File: src/rtl/trans_source.sv
// trans_source: transmit side of the 128-bit transaction interface.
// Assembles 16 bytes (MSB byte first) into a 128-bit transaction word.
// Completed words go into a small FIFO. The FIFO head is presented on
// data_o/valid_o and is held there until the validator acknowledges it.
//
// Word layout:
//   [127:80] sender id
//   [79:32]  receiver id
//   [31:10]  amount
//   [9]      block start
//   [8:0]    reserved
//
// Ports:
//   clk, rst      single clock; synchronous active-high reset
//   byte_i        input byte
//   byte_valid_i  byte_i is valid this cycle
//   byte_ready_o  byte is accepted when byte_valid_i & byte_ready_o
//   abort_i       discard the partially assembled word
//   data_o        head-of-FIFO transaction word
//   valid_o       data_o holds a pending word
//   ack_i         validator accepted data_o; pops the FIFO
//   count_o       words acknowledged since reset (wraps at 2^16)
//   overflow_o    sticky: a byte was offered while byte_ready_o=0
//   dbg_state     1 while the assembler is in STALL, 0 in COLLECT
//
// Handshakes:
//   Byte side: a byte transfers on a clock edge where byte_valid_i and
//   byte_ready_o are both 1 and abort_i is 0. The sender must not raise
//   byte_valid_i while byte_ready_o=0. A byte offered that way is dropped
//   and latches overflow_o.
//   Word side: valid_o/data_o stay stable until an edge with ack_i=1.
//   At that edge the word is popped. An ack_i while valid_o=0 is ignored.
module trans_source #(
  parameter int FIFO_DEPTH   = 4,
  parameter int BYTES_PER_TX = 16
) (
  input  logic         clk,
  input  logic         rst,
  input  logic [7:0]   byte_i,
  input  logic         byte_valid_i,
  output logic         byte_ready_o,
  input  logic         abort_i,
  output logic [127:0] data_o,
  output logic         valid_o,
  input  logic         ack_i,
  output logic [15:0]  count_o,
  output logic         overflow_o,
  output logic         dbg_state
);

  localparam int          AW      = $clog2(FIFO_DEPTH);
  localparam logic [3:0]  BC_LAST = 4'(BYTES_PER_TX - 1);
  localparam logic [AW:0] PTR_ONE = (AW + 1)'(1);

  typedef enum logic {COLLECT = 1'b0, STALL = 1'b1} state_e;

  state_e       state;
  logic [3:0]   bc;
  // Only the 15 most recent bytes are kept. The 16th byte goes straight
  // into the FIFO word.
  logic [119:0] sr;
  logic [127:0] mem [FIFO_DEPTH];
  logic [AW:0]  wr_ptr, rd_ptr;

  logic         fifo_empty, fifo_full;
  logic         accept, push, pop;
  logic [3:0]   bc_n;
  logic [AW:0]  wr_ptr_n, rd_ptr_n;
  logic         full_n;

  assign fifo_empty = (wr_ptr == rd_ptr);
  assign fifo_full  = (wr_ptr[AW] != rd_ptr[AW]) &&
                      (wr_ptr[AW-1:0] == rd_ptr[AW-1:0]);

  // Readiness is computed from the registered full flag. A pop in the same
  // cycle does not open the slot until the next cycle.
  assign byte_ready_o = !rst && !(bc == BC_LAST && fifo_full);

  assign accept = byte_valid_i && byte_ready_o && !abort_i;
  assign push   = accept && (bc == BC_LAST);
  assign pop    = ack_i && !fifo_empty;

  assign valid_o   = !fifo_empty;
  assign data_o    = mem[rd_ptr[AW-1:0]];
  assign dbg_state = (state == STALL);

  always_comb begin
    bc_n     = bc;
    wr_ptr_n = wr_ptr;
    rd_ptr_n = rd_ptr;
    if (abort_i)     bc_n = 4'd0;
    else if (accept) bc_n = bc + 4'd1;
    if (push) wr_ptr_n = wr_ptr + PTR_ONE;
    if (pop)  rd_ptr_n = rd_ptr + PTR_ONE;
    full_n = (wr_ptr_n[AW] != rd_ptr_n[AW]) &&
             (wr_ptr_n[AW-1:0] == rd_ptr_n[AW-1:0]);
  end

  always_ff @(posedge clk) begin
    if (rst) begin
      state      <= COLLECT;
      bc         <= 4'd0;
      sr         <= '0;
      wr_ptr     <= '0;
      rd_ptr     <= '0;
      count_o    <= 16'd0;
      overflow_o <= 1'b0;
      for (int i = 0; i < FIFO_DEPTH; i++) mem[i] <= '0;
    end else begin
      bc     <= bc_n;
      wr_ptr <= wr_ptr_n;
      rd_ptr <= rd_ptr_n;
      state  <= (bc_n == BC_LAST && full_n) ? STALL : COLLECT;
      if (accept) sr <= {sr[111:0], byte_i};
      if (push)   mem[wr_ptr[AW-1:0]] <= {sr, byte_i};
      if (pop)    count_o <= count_o + 16'd1;
      if (byte_valid_i && !byte_ready_o) overflow_o <= 1'b1;
    end
  end

endmodule

File: config.mk
export PLATFORM = asap7
export DESIGN_NAME = trans_source
export DESIGN_NICKNAME = d
export VERILOG_FILES = /design/src/rtl/trans_source.sv
export SDC_FILE = /design/constraint.sdc
export NUM_CORES = 1
export LEC_CHECK = 0
export ABC_AREA = 1
export BUFFER_PORTS_ARGS = -buffer_cell BUFx2_ASAP7_75t_R
export CORE_UTILIZATION = 61
export CORNER = WC
export DETAILED_ROUTE_END_ITERATION = 12
export PLACE_DENSITY = 0.81
export SKIP_LAST_GASP = 1
export SYNTH_ARGS = -nofsm -noshare
export SYNTH_HDL_FRONTEND = slang
export SYNTH_SLANG_ARGS = --single-unit
File: constraint.sdc
# times in ps, capacitances in fF
create_clock -name clk -period 590 [get_ports clk]
set_input_delay 118 -clock clk [delete_from_list [all_inputs] [get_ports clk]]
set_output_delay 118 -clock clk [all_outputs]
set_load 5 [all_outputs]
Word level (Yosys, flattened, before mapping) --
Memories as Yosys holds them, arrays and structs flattened. A register that Yosys moved wholly into a read port is not among the register bits. Cells that the tools add are included.
Operators by class: multiplexer cells 14, equal/unequal tests 7, reduce and logical (&&, ||, !) cells 16, add/sub/neg operators 4
Operator list (number):
- $mux 128 | 1
- $reduce_or 128->1 | 1
- $add 16x1->16 const B | 1
- $logic_and 1x1->1 | 10
- $eq 4x4->1 const B | 2
- $mux 4 | 2
- $mux 1 | 7
- $add 3x1->3 const B | 2
- $mux 3 | 2
- $logic_not 1->1 | 5
- $add 4x1->4 const B | 1
- $eq 2x2->1 | 2
- $mux 2 | 2
- $eq 3x3->1 | 1
- $ne 1x1->1 | 2
Storage, ports and cells: input port bits 13, flip-flop bits (word level) 148, memories 1, output and inout port bits 148, RAM bits 512, word-level logic and storage cells 49
Memory list:
- mem | words 4, bits a word 128, read ports 1, clocked after memory_dff 1, write ports 4, line 62 | logic [127:0] mem [FIFO_DEPTH];

Longest topological paths before layout --
Gate-level depths: netlist of run 1.
depth in word-level cells 13, mapped depth 11, gate-level depth less buffers 10

Least setup slack after synthesis of run 1 --
Ideal clock, no wire load.
kind register to output, start point register, netlist name rd_ptr[1], end point output port data_o[106], path buffers 3, path slack 83.8 ps, data required time 472.0 ps, data arrival time 388.2 ps, cell stages (with the launch flop) 8, cell sequence DFFHQNx1 > BUFx3 > INVx1 > BUFx2 > BUFx2 > AO21x1 > AOI21x1 > AO221x1
RTL lines:
- end: declaration | line 43 | output logic [127:0] data_o,

==> results of run 1 <==
## through the flow
| stage | std cells | TNS, ps |
|---|---|---|
| after floorplan | 3091 | 0 |
| after global placement | 3347 | -199.5 |
| after detailed placement | 3347 | -405.0 |
| after CTS | 3452 | -8111 |
| after global routing | 3485 | -11143 |
| final | 3485 | -7649 |
## cell usage after synthesis (all sizes together)
library cell    n  area, µm²
NOR3            3     0.4811
AOI211          1     0.1750
AO221         128      18.66
AOI21         143      16.68
OA21          249      25.41
NAND3           9      1.575
OAI21          13      1.516
AO21          431      37.70
INV           545      23.84
AO22          256      33.59
AO32            1     0.1166
AND4            1     0.1021
OR3             3     0.2624
DFFHQN        660      192.5
XOR2           11      1.764
BUF           243      18.33
AND3           13      1.137
AND2           89      7.786
XNOR2           2     0.3208
OR4             2     0.2041
NAND2          41      3.703
NOR2          247      21.72
## cells by family after synthesis
family / Yosys count / share of synthesized area
buf+inv: 788 / 0.1035
compound gates: 1222 / 0.3285
xor+xnor: 13 / 0.005116
simple gates: 408 / 0.09073
flops: 660 / 0.4722
## cell type report
class	instances	area, µm²
repair buffers	329	39.18
inverters	545	24.10
multi-input cells	1643	173.8
repair inverters	2	0.1312
fillers	2974	208.5
flip-flops and latches	660	192.5
clock buffers	56	14.92
clock inverters	12	2.027
well taps	238	6.940
## state kept, by name, indices dropped and copies added (netlist names)
name / cells
mem: 512
count_o: 16
wr_ptr: 3
sr: 120
bc: 4
overflow_o: 1
dbg_state: 1
rd_ptr: 3
## worst max-delay path, delay by kind of cell, from the launching register on
| kind | cells | cell delay [ps] |
|---|---|---|
| buffers and inverters | 5 | 182 |
| flip-flops | 1 | 117 |
| AO/OA/AOI/OAI | 1 | 56 |
| AND/OR/NAND/NOR | 1 | 24 |
## per-layer routing
layer	GRT usage	vias up	routed length, µm
M1	-	10536	-
M2	0.3337	15759	3254
M3	0.3134	2305	4970
M4	0.02926	273	1294
M5	0.02747	0	250
M6	0	0	0
M7	0	-	0
## worst max-delay path by stage
| stage | slack, ps | start | end |
|---|---|---|---|
| floorplan | 84 | rd_ptr[1] | data_o[106] |
| finish | -57 | rd_ptr[0] | data_o[108] |
| CTS | -51 | rd_ptr[0] | data_o[8] |
| global placement | -8 | rst | mem[3][97] |
| detailed placement | -16 | rst | mem[3][101] |
| global route | -69 | rd_ptr[0] | data_o[82] |
## power groups by stage
stage | logic, mW | registers, mW | clock network, mW
6_report | 0.106 | 1.07 | 0.805
5_1_grt | 0.109 | 1.07 | 0.831
4_1_cts | 0.0962 | 1.07 | 0.801
3_5_place_dp | 0.0951 | 1.10 | 0
3_3_place_gp | 0.0934 | 1.10 | 0
2_1_floorplan | 0.0802 | 1.10 | 0
## timing repair
item,in CTS,in global routing
resized for setup,237,140
gates cloned,22,13
setup buffers,15,20
setup endpoints to repair,140,653
pin swaps,29,12
==> flow_summary.json, run 1 <==
{
  "power-per-cell-area_mw_per_mm2": 4358,
  "detailed_place.area_um2": 418.5,
  "comb_power_share": 0.053,
  "first_global_vias": 26363,
  "slew_at_the_pin_closest_to_its_max_slew_limit_ps": 237.5,
  "gp_congestion": 0.5693,
  "grt_remaining_overflow": 0,
  "firstDrtPassIters": 4,
  "finalCriticalPeriod_ps": 647.1,
  "critical_path_arrival_ps": 529,
  "cts_inserted_buffers": 37,
  "synth.yosys.warnings": 1,
  "cts_hold_buffers": 0,
  "antennaDiodeCount": 0,
  "min_delay_path_depth": 2,
  "die_footprint_um2": 775.5,
  "groute.usage.overall": 0.1452,
  "die_height_um": 27.85,
  "num-nets-final": 3231,
  "buffer_ports.inserted": 160,
  "violations": "negative setup slack",
  "clk_latency_ps": 143,
  "worstPathMaxFanout": 9,
  "standard_cell_with_the_maximum_stage_delay_on_the_critical_path": "DFFHQNx3",
  "layout.cells.most_common_list": "DFFHQNx1, INVx1, AO21x1",
  "final_layout_size_suffix_gt1_frac": 0.2418,
  "critPathMaxStageDelay_ps": 117,
  "setup_ws_ps": -57.07,
  "run_status": "finished, violations left",
  "cts_sinks": 660,
  "grt_setup_unrepaired": "yes",
  "finalHoldWorstSlack_ps": 19.37,
  "synth_fp_nets": 3104,
  "fin_total_pwr_mw": 1.977,
  "setup.worst_path.end_class": "primary output",
  "power_leakage_nw": 6486,
  "wl_per_cell_um": 2.803,
  "timing.reg2reg.worst_path_depth": 13,
  "ioPinCount": 161,
  "rows": 95,
  "h-tree-depth": 2,
  "first_pass_grt_wire_length_mm": 14.42,
  "routed_via_density": 8.285,
  "timing_max_transition_violations_final": 0,
  "power.share.switching": 0.2228,
  "syn_inst": 3091,
  "synth_seq_cells": 660,
  "clock_path_buffers": 3,
  "hold_violations": 0,
  "min_delay_worst_endpoint": "mem[0][3]",
  "hold_path.startpoint": "byte_i[3]",
  "clk_slew_on_worst_s_h_paths_ps": 25,
  "max-cap-violations": 0,
  "timing.setup.critical_path_class": "register to primary output",
  "vdd.ir_drop.worst_mv": 3.865,
  "power_frac_clock": 0.407,
  "p_switching_uw": 440.5,
  "crit_chain": "BUFx12f > INVx8 > NOR2x2 > BUFx6f > BUFx12f > AO221x1 > BUFx3",
  "layout.core_utilization": 0.6851,
  "synthToLayoutAreaGrowth_pct": 11.31,
  "min_path_type": "input pin to register",
  "f_max_ghz": 1.545,
  "pre_cts_ws_ps": -15.75,
  "core_area_um2": 662.1,
  "route.vias.total": 28873,
  "synth.cell_area_um2": 407.5,
  "tritoncts_clock_tree": "built",
  "floorplan.initialDensity": 0.6155,
  "syn-mean-instance-area_um2": 0.1318,
  "setup-violations-final": 273,
  "period_share": 1.097,
  "count_of_antenna_violating_nets_left_after_detailed_routing": 0,
  "timing.rr.end": "mem[0][55]",
  "synth_cell_type_count": 27,
  "reg_to_reg_start": "rd_ptr[1]",
  "synth_seq_area_share": 0.4722,
  "sequential_share_of_power": 0.539,
  "final_common_cell": "DFFHQNx1",
  "first_iter_violations": 836,
  "r2r_slack_ps": -20,
  "startpoint_type": "register",
  "maxSlewHeadroom": 0.2577,
  "worst_path_most_repeated_cell": "BUFx12f",
  "internal-power_mw": 1.530,
  "grt_start_max_net_pins": 81,
  "cp.required_ps": 472,
  "detailedPlacementHpwl_mm": 5.602,
  "drc_errors": 0,
  "ctsRootBufferMaster": "BUFx8",
  "clk_skew_ps": 18.98,
  "die_width_um": 27.85,
  "design_area_um2": 453.6,
  "routed_wl_mm": 9.770
}
No activity file was read; power rests on OpenSTA's default activity.
==> inputs of run 2 (changes only) <==
--- a/config.mk
+++ b/config.mk
@@ -7,10 +7,13 @@
 export LEC_CHECK = 0
 export ABC_AREA = 1
 export BUFFER_PORTS_ARGS = -buffer_cell BUFx2_ASAP7_75t_R
+export CAP_MARGIN = 0
+export CORE_MARGIN = 3
 export CORE_UTILIZATION = 61
 export CORNER = WC
 export DETAILED_ROUTE_END_ITERATION = 12
 export PLACE_DENSITY = 0.81
+export SKIP_CTS_REPAIR_TIMING = 1
 export SKIP_LAST_GASP = 1
 export SYNTH_ARGS = -nofsm -noshare
 export SYNTH_HDL_FRONTEND = slang
==> flow_summary.json, run 2 (same netlist as run 1, synthesis figures left out) <==
{
  "seqCellArea_um2": 192.5,
  "critical_path_arrival_ps": 539,
  "num-fill-cells": 3153,
  "h-tree-depth": 2,
  "layout.cells.most_common_list": "DFFHQNx1, INVx1, AO21x1",
  "clk_skew_ps": 15.53,
  "run_status": "finished, violations left",
  "f_max_ghz": 1.522,
  "min_path_type": "input pin to register",
  "largest_reg_flops": 512,
  "setup.worst_path.end_class": "primary output",
  "finalSetupTns_ps": -10292,
  "detailedPlacementHpwl_mm": 5.888,
  "first_global_vias": 25140,
  "grt_remaining_overflow": 0,
  "setup_ws_ps": -66.92,
  "vdd.ir_drop.worst_mv": 2.403,
  "ioPinCount": 161,
  "fin_total_pwr_mw": 1.951,
  "hold_violations": 0,
  "antennaDiodeCount": 0,
  "die_width_um": 31.85,
  "slew_at_the_pin_closest_to_its_max_slew_limit_ps": 248.3,
  "route.vias.total": 28322,
  "clk_latency_ps": 138,
  "power_leakage_nw": 6080,
  "startpoint_type": "register",
  "violations": "negative setup slack",
  "maxSlewHeadroom": 0.2241,
  "detailed_place.area_um2": 416.7,
  "final_common_cell": "DFFHQNx1",
  "worstPathMaxFanout": 51,
  "timing_max_transition_violations_final": 0,
  "cp.required_ps": 472,
  "gp_congestion": 0.5681,
  "clk_slew_on_worst_s_h_paths_ps": 27,
  "firstDrtPassIters": 5,
  "timing.setup.critical_path_class": "register to primary output",
  "wl_per_cell_um": 2.824,
  "count_of_antenna_violating_nets_left_after_detailed_routing": 0,
  "tritoncts_clock_tree": "built",
  "most_flops_register": "mem",
  "final_layout_size_suffix_gt1_frac": 0.2180,
  "power-per-cell-area_mw_per_mm2": 4422,
  "setup-violations-final": 461,
  "cts_inserted_buffers": 37,
  "die_height_um": 31.85,
  "grt_start_max_net_pins": 97,
  "multiInputGateArea_um2": 173.0,
  "ctsRootBufferMaster": "BUFx8",
  "synthToLayoutAreaGrowth_pct": 8.275,
  "period_share": 1.113,
  "cts_sinks": 660,
  "pre_cts_ws_ps": -11.44,
  "floorplan.initialDensity": 0.6221,
  "first_iter_violations": 827,
  "die_footprint_mm2": 0.001014,
  "max-cap-violations": 0,
  "routed_via_density": 8.293,
  "buffer_ports.inserted": 160,
  "routed_wl_mm": 9.645,
  "finalCriticalPeriod_ps": 656.9,
  "drc_errors": 0,
  "grt_setup_unrepaired": "yes",
  "design_area_um2": 441.3,
  "rows": 94,
  "reg_top3": "mem x512, sr x120, count_o x16",
  "num-nets-final": 3166,
  "clock_path_buffers": 3,
  "first_pass_grt_wire_length_mm": 14.13,
  "groute.usage.overall": 0.1071,
  "core_area_um2": 655.1
}
## run 2: cell count changes in the layout (fill, tap and decap cells not counted), moves of 3 or more
cell	delta
BUFx3	-32
NOR2x2	-4
AO22x1	+14
NOR2x1	+4
BUFx16f	-4
BUFx2	-3
BUFx5	+8
BUFx12f	-19
AO22x2	-14
INVx5	-5
BUFx10	-8
BUFx6f	+3
BUFx4f	-3
## run 2: through the flow
step | hold slack (ps) | instances | util
floorplan | 92.50 | 3091 | -
global placement | 94.11 | 3327 | 0.6361
detailed placement | 94.24 | 3327 | 0.6361
CTS | 19.36 | 3392 | 0.6610
global route | 16.09 | 3415 | 0.6736
finish | 22.76 | 3415 | 0.6736
## run 2: path summary, 6_finish.rpt
path,from,end,slack [ps],cells after the start
max,rd_ptr[0],data_o[34],-67,5
min,byte_i[2],mem[0][2],23,2
max reg2reg,rd_ptr[1],dbg_state,-35,11
min reg2reg,mem[2][6],mem[2][6],95,2
## run 2: critical path, cell delays in order, from the launching register on
cell and delay [ps]:
DFFHQNx3 117, BUFx12f 41, NOR2x1 31, BUFx8 60
AO221x1 68, BUFx2 49
## run 2: cell type report
type,instances,share of cell area
multi-input cells,1643,0.3920
clock inverters,7,0.002577
well taps,236,0.01560
repair buffers,266,0.06460
clock buffers,58,0.03440
inverters,545,0.05462
flip-flops and latches,660,0.4362
## run 2: metal layers
metal,GRT usage,vias up,wire length (µm)
M7,0,-,0
M4,0.02797,214,1421
M3,0.2247,2348,4747
M5,0.01521,4,201
M2,0.2490,15353,3273
M1,-,10403,-
M6,0,0,0
## run 2: where the power goes
group	switching (mW)	total, mW	internal [mW]	leakage [nW]
Clock	0.361	0.787	0.425	336
Combinational	0.0564	0.0976	0.0372	4040
Sequential	0.00496	1.07	1.06	1710
==> inputs of run 3 (changes only) <==
--- a/config.mk
+++ b/config.mk
@@ -5,14 +5,13 @@
 export SDC_FILE = /design/constraint.sdc
 export NUM_CORES = 1
 export LEC_CHECK = 0
-export ABC_AREA = 1
 export BUFFER_PORTS_ARGS = -buffer_cell BUFx2_ASAP7_75t_R
 export CAP_MARGIN = 0
 export CORE_MARGIN = 3
-export CORE_UTILIZATION = 61
+export CORE_UTILIZATION = 62
 export CORNER = WC
 export DETAILED_ROUTE_END_ITERATION = 12
-export PLACE_DENSITY = 0.81
+export PLACE_DENSITY = 0.82
 export SKIP_CTS_REPAIR_TIMING = 1
 export SKIP_LAST_GASP = 1
 export SYNTH_ARGS = -nofsm -noshare
==> flow_summary.json, run 3 <==
{
  "first_iter_violations": 869,
  "synth_common_cells": "DFFHQNx1, OAI21x1, OR3x1, BUFx2, NAND2x1",
  "post_synth_and_or_nand_nor_area_fraction": 0.1819,
  "die_height_um": 32.70,
  "final_layout_size_suffix_gt1_frac": 0.2417,
  "multiInputGateArea_um2": 201.5,
  "finalSetupTns_ps": -7867,
  "buffer_ports.inserted": 160,
  "max-cap-violations": 0,
  "worstPathMaxFanout": 45,
  "cts_inserted_buffers": 37,
  "timing.setup.critical_path_class": "register to primary output",
  "synth_fp_nets": 3363,
  "num-nets-final": 3200,
  "startpoint_type": "register",
  "synthXorXnorAreaFrac": 0.005145,
  "grt_start_max_net_pins": 105,
  "min_path_type": "input pin to register",
  "r2r_slack_ps": -44,
  "standard_cell_with_the_maximum_stage_delay_on_the_critical_path": "DFFHQNx3",
  "pre_cts_ws_ps": 28.38,
  "worstPathBufferInverterCount": 3,
  "first_global_vias": 26914,
  "die_width_um": 32.70,
  "routed_via_density": 8.666,
  "synthToLayoutAreaGrowth_pct": 3.434,
  "floorplan.initialDensity": 0.6263,
  "post-synth-top-count-cell": "DFFHQNx1",
  "drc_errors": 0,
  "die_footprint_mm2": 0.001069,
  "detailed_place.area_um2": 434.1,
  "syn_inst": 3350,
  "core_area_um2": 705.8,
  "f_max_ghz": 1.556,
  "detailedPlacementHpwl_mm": 6.113,
  "routed_wl_mm": 10.06,
  "setup_ws_ps": -52.74,
  "rows": 98,
  "finalCriticalPeriod_ps": 642.7,
  "timing_max_transition_violations_final": 0,
  "vdd.ir_drop.worst_mv": 3.200,
  "final_common_cell": "DFFHQNx1",
  "synth_compound_gate_area_share": 0.2686,
  "route.vias.total": 29957,
  "power-per-cell-area_mw_per_mm2": 4121,
  "maxSlewHeadroom": 0.1592,
  "firstDrtPassIters": 5,
  "critical_path_arrival_ps": 525,
  "synth_cell_type_count": 31,
  "synth_seq_cells": 660,
  "design_area_um2": 457.2,
  "setup.worst_path.end_class": "primary output",
  "most_flops_register": "mem",
  "synth-adder-area-share": 0,
  "clk_skew_ps": 11.94,
  "reg_top3": "mem x512, sr x120, count_o x16",
  "synth.cell_area_um2": 442.1,
  "cts_sinks": 660,
  "violations": "negative setup slack",
  "layout.cells.most_common_list": "DFFHQNx1, OAI21x1, OR3x1",
  "synthFlopType": "DFFHQNx1",
  "tritoncts_clock_tree": "built",
  "seqCellArea_um2": 192.5,
  "syn-mean-instance-area_um2": 0.1320,
  "num-fill-cells": 3314,
  "clk_latency_ps": 132,
  "grt_setup_unrepaired": "yes",
  "cp_top_family": "flip-flops",
  "first_pass_grt_wire_length_mm": 15.03,
  "clock_path_buffers": 3,
  "ioPinCount": 161,
  "groute.usage.overall": 0.1066,
  "count_of_antenna_violating_nets_left_after_detailed_routing": 0,
  "hold_violations": 0,
  "period_share": 1.089,
  "ys_async_sr_fraction": 0,
  "crit_chain": "BUFx12f > BUFx16f > OA211x2 > AO21x1 > BUFx3",
  "setup-violations-final": 383,
  "run_status": "finished, violations left",
  "synth.yosys.warnings": 1,
  "wl_per_cell_um": 2.909,
  "power_leakage_nw": 7114,
  "clk_slew_on_worst_s_h_paths_ps": 24,
  "synth_comb_area_leader": "compound AO/OA/AOI/OAI gates",
  "cp.required_ps": 472,
  "synth_top_cells_by_area": "DFFHQNx1, OAI21x1, OR3x1, OA211x2, BUFx2",
  "largest_reg_flops": 512,
  "gp_congestion": 0.5620,
  "h-tree-depth": 2,
  "grt_remaining_overflow": 0,
  "synth_seq_area_share": 0.4354,
  "critPathMaxStageDelay_ps": 138,
  "netlist.top_cell.by_area": "DFFHQNx1",
  "ctsRootBufferMaster": "BUFx8",
  "portion_of_synthesized_cell_area_occupied_by_the_leading_cell_type": 0.4354,
  "slew_at_the_pin_closest_to_its_max_slew_limit_ps": 269.1,
  "antennaDiodeCount": 0
}
-- run 3: changes by cell type in the layout (fill, tap and decap cells not counted), moves of 249 or more --
cell and change:
OAI21x1 +548, OR3x1 +423, AO21x1 -249, INVx1 -317, OA211x2 +250, AO22x1 -256
-- run 3: power breakdown --
| group | leakage (nW) | internal (mW) | switching (mW) | total, mW |
|---|---|---|---|---|
| registers | 1670 | 1.06 | 0.0222 | 1.08 |
| clock network | 304 | 0.390 | 0.349 | 0.739 |
| logic | 5140 | 0.0195 | 0.0390 | 0.0636 |
| total | 7110 | 1.47 | 0.410 | 1.88 |
-- run 3: final cells by class --
type | count | area share
multi-input combinational | 1984 | 0.4407
sequential | 660 | 0.4210
timing repair buffer | 277 | 0.06818
clock buffer | 60 | 0.03131
inverter | 227 | 0.02258
tap | 246 | 0.01569
clock inverter | 3 | 0.0004783
-- run 3: per-layer routing --
layer | routed length, µm | track usage | share of wire | up-vias
M4 | 1420 | 0.02978 | 0.14 | 199
M3 | 5016 | 0.2248 | 0.50 | 2436
M1 | - | - | - | 10896
M5 | 168 | 0.01202 | 0.017 | 2
M7 | 0 | 0 | 0 | -
M2 | 3446 | 0.2481 | 0.34 | 16424
M6 | 3 | 0 | 0.00030 | 0
-- run 3: path summary, 6_finish.rpt --
check	startpoint	endpoint	cells after the start
setup / recovery	rd_ptr[1]	data_o[97]	5
hold / removal	byte_i[5]	mem[2][5]	2
setup reg to reg	rd_ptr[1]	mem[1][117]	8
hold reg to reg	mem[3][68]	mem[3][68]	1
-- run 3: through the flow --
stage	total power [mW]	util	cells	hold slack, ps
4_1_cts	1.881	0.6356	3439	24.08
3_5_place_dp	1.178	0.6150	3376	76.41
6_report	1.884	0.6478	3457	29.42
3_3_place_gp	1.177	0.6150	3376	75.43
5_1_grt	1.914	0.6478	3457	21.14
2_1_floorplan	1.182	-	3350	74.07
-- run 3: kinds of logic after synthesis --
kind of cell              Yosys count
AOI/OAI and AO/OA                1058
and+or+nand+nor                   912
buffers and inverters             706
DFF                               660
xor gates and xnor gates           14
-- run 3: worst register-to-register path, stage by stage, from the launching register on --
cell and delay [ps]:
DFFHQNx3 138, XOR2x2 57, OR4x2 79, BUFx2 45, AND2x4 39, AND3x1 34
BUFx6f 44, OR3x1 152, OAI21x1 16
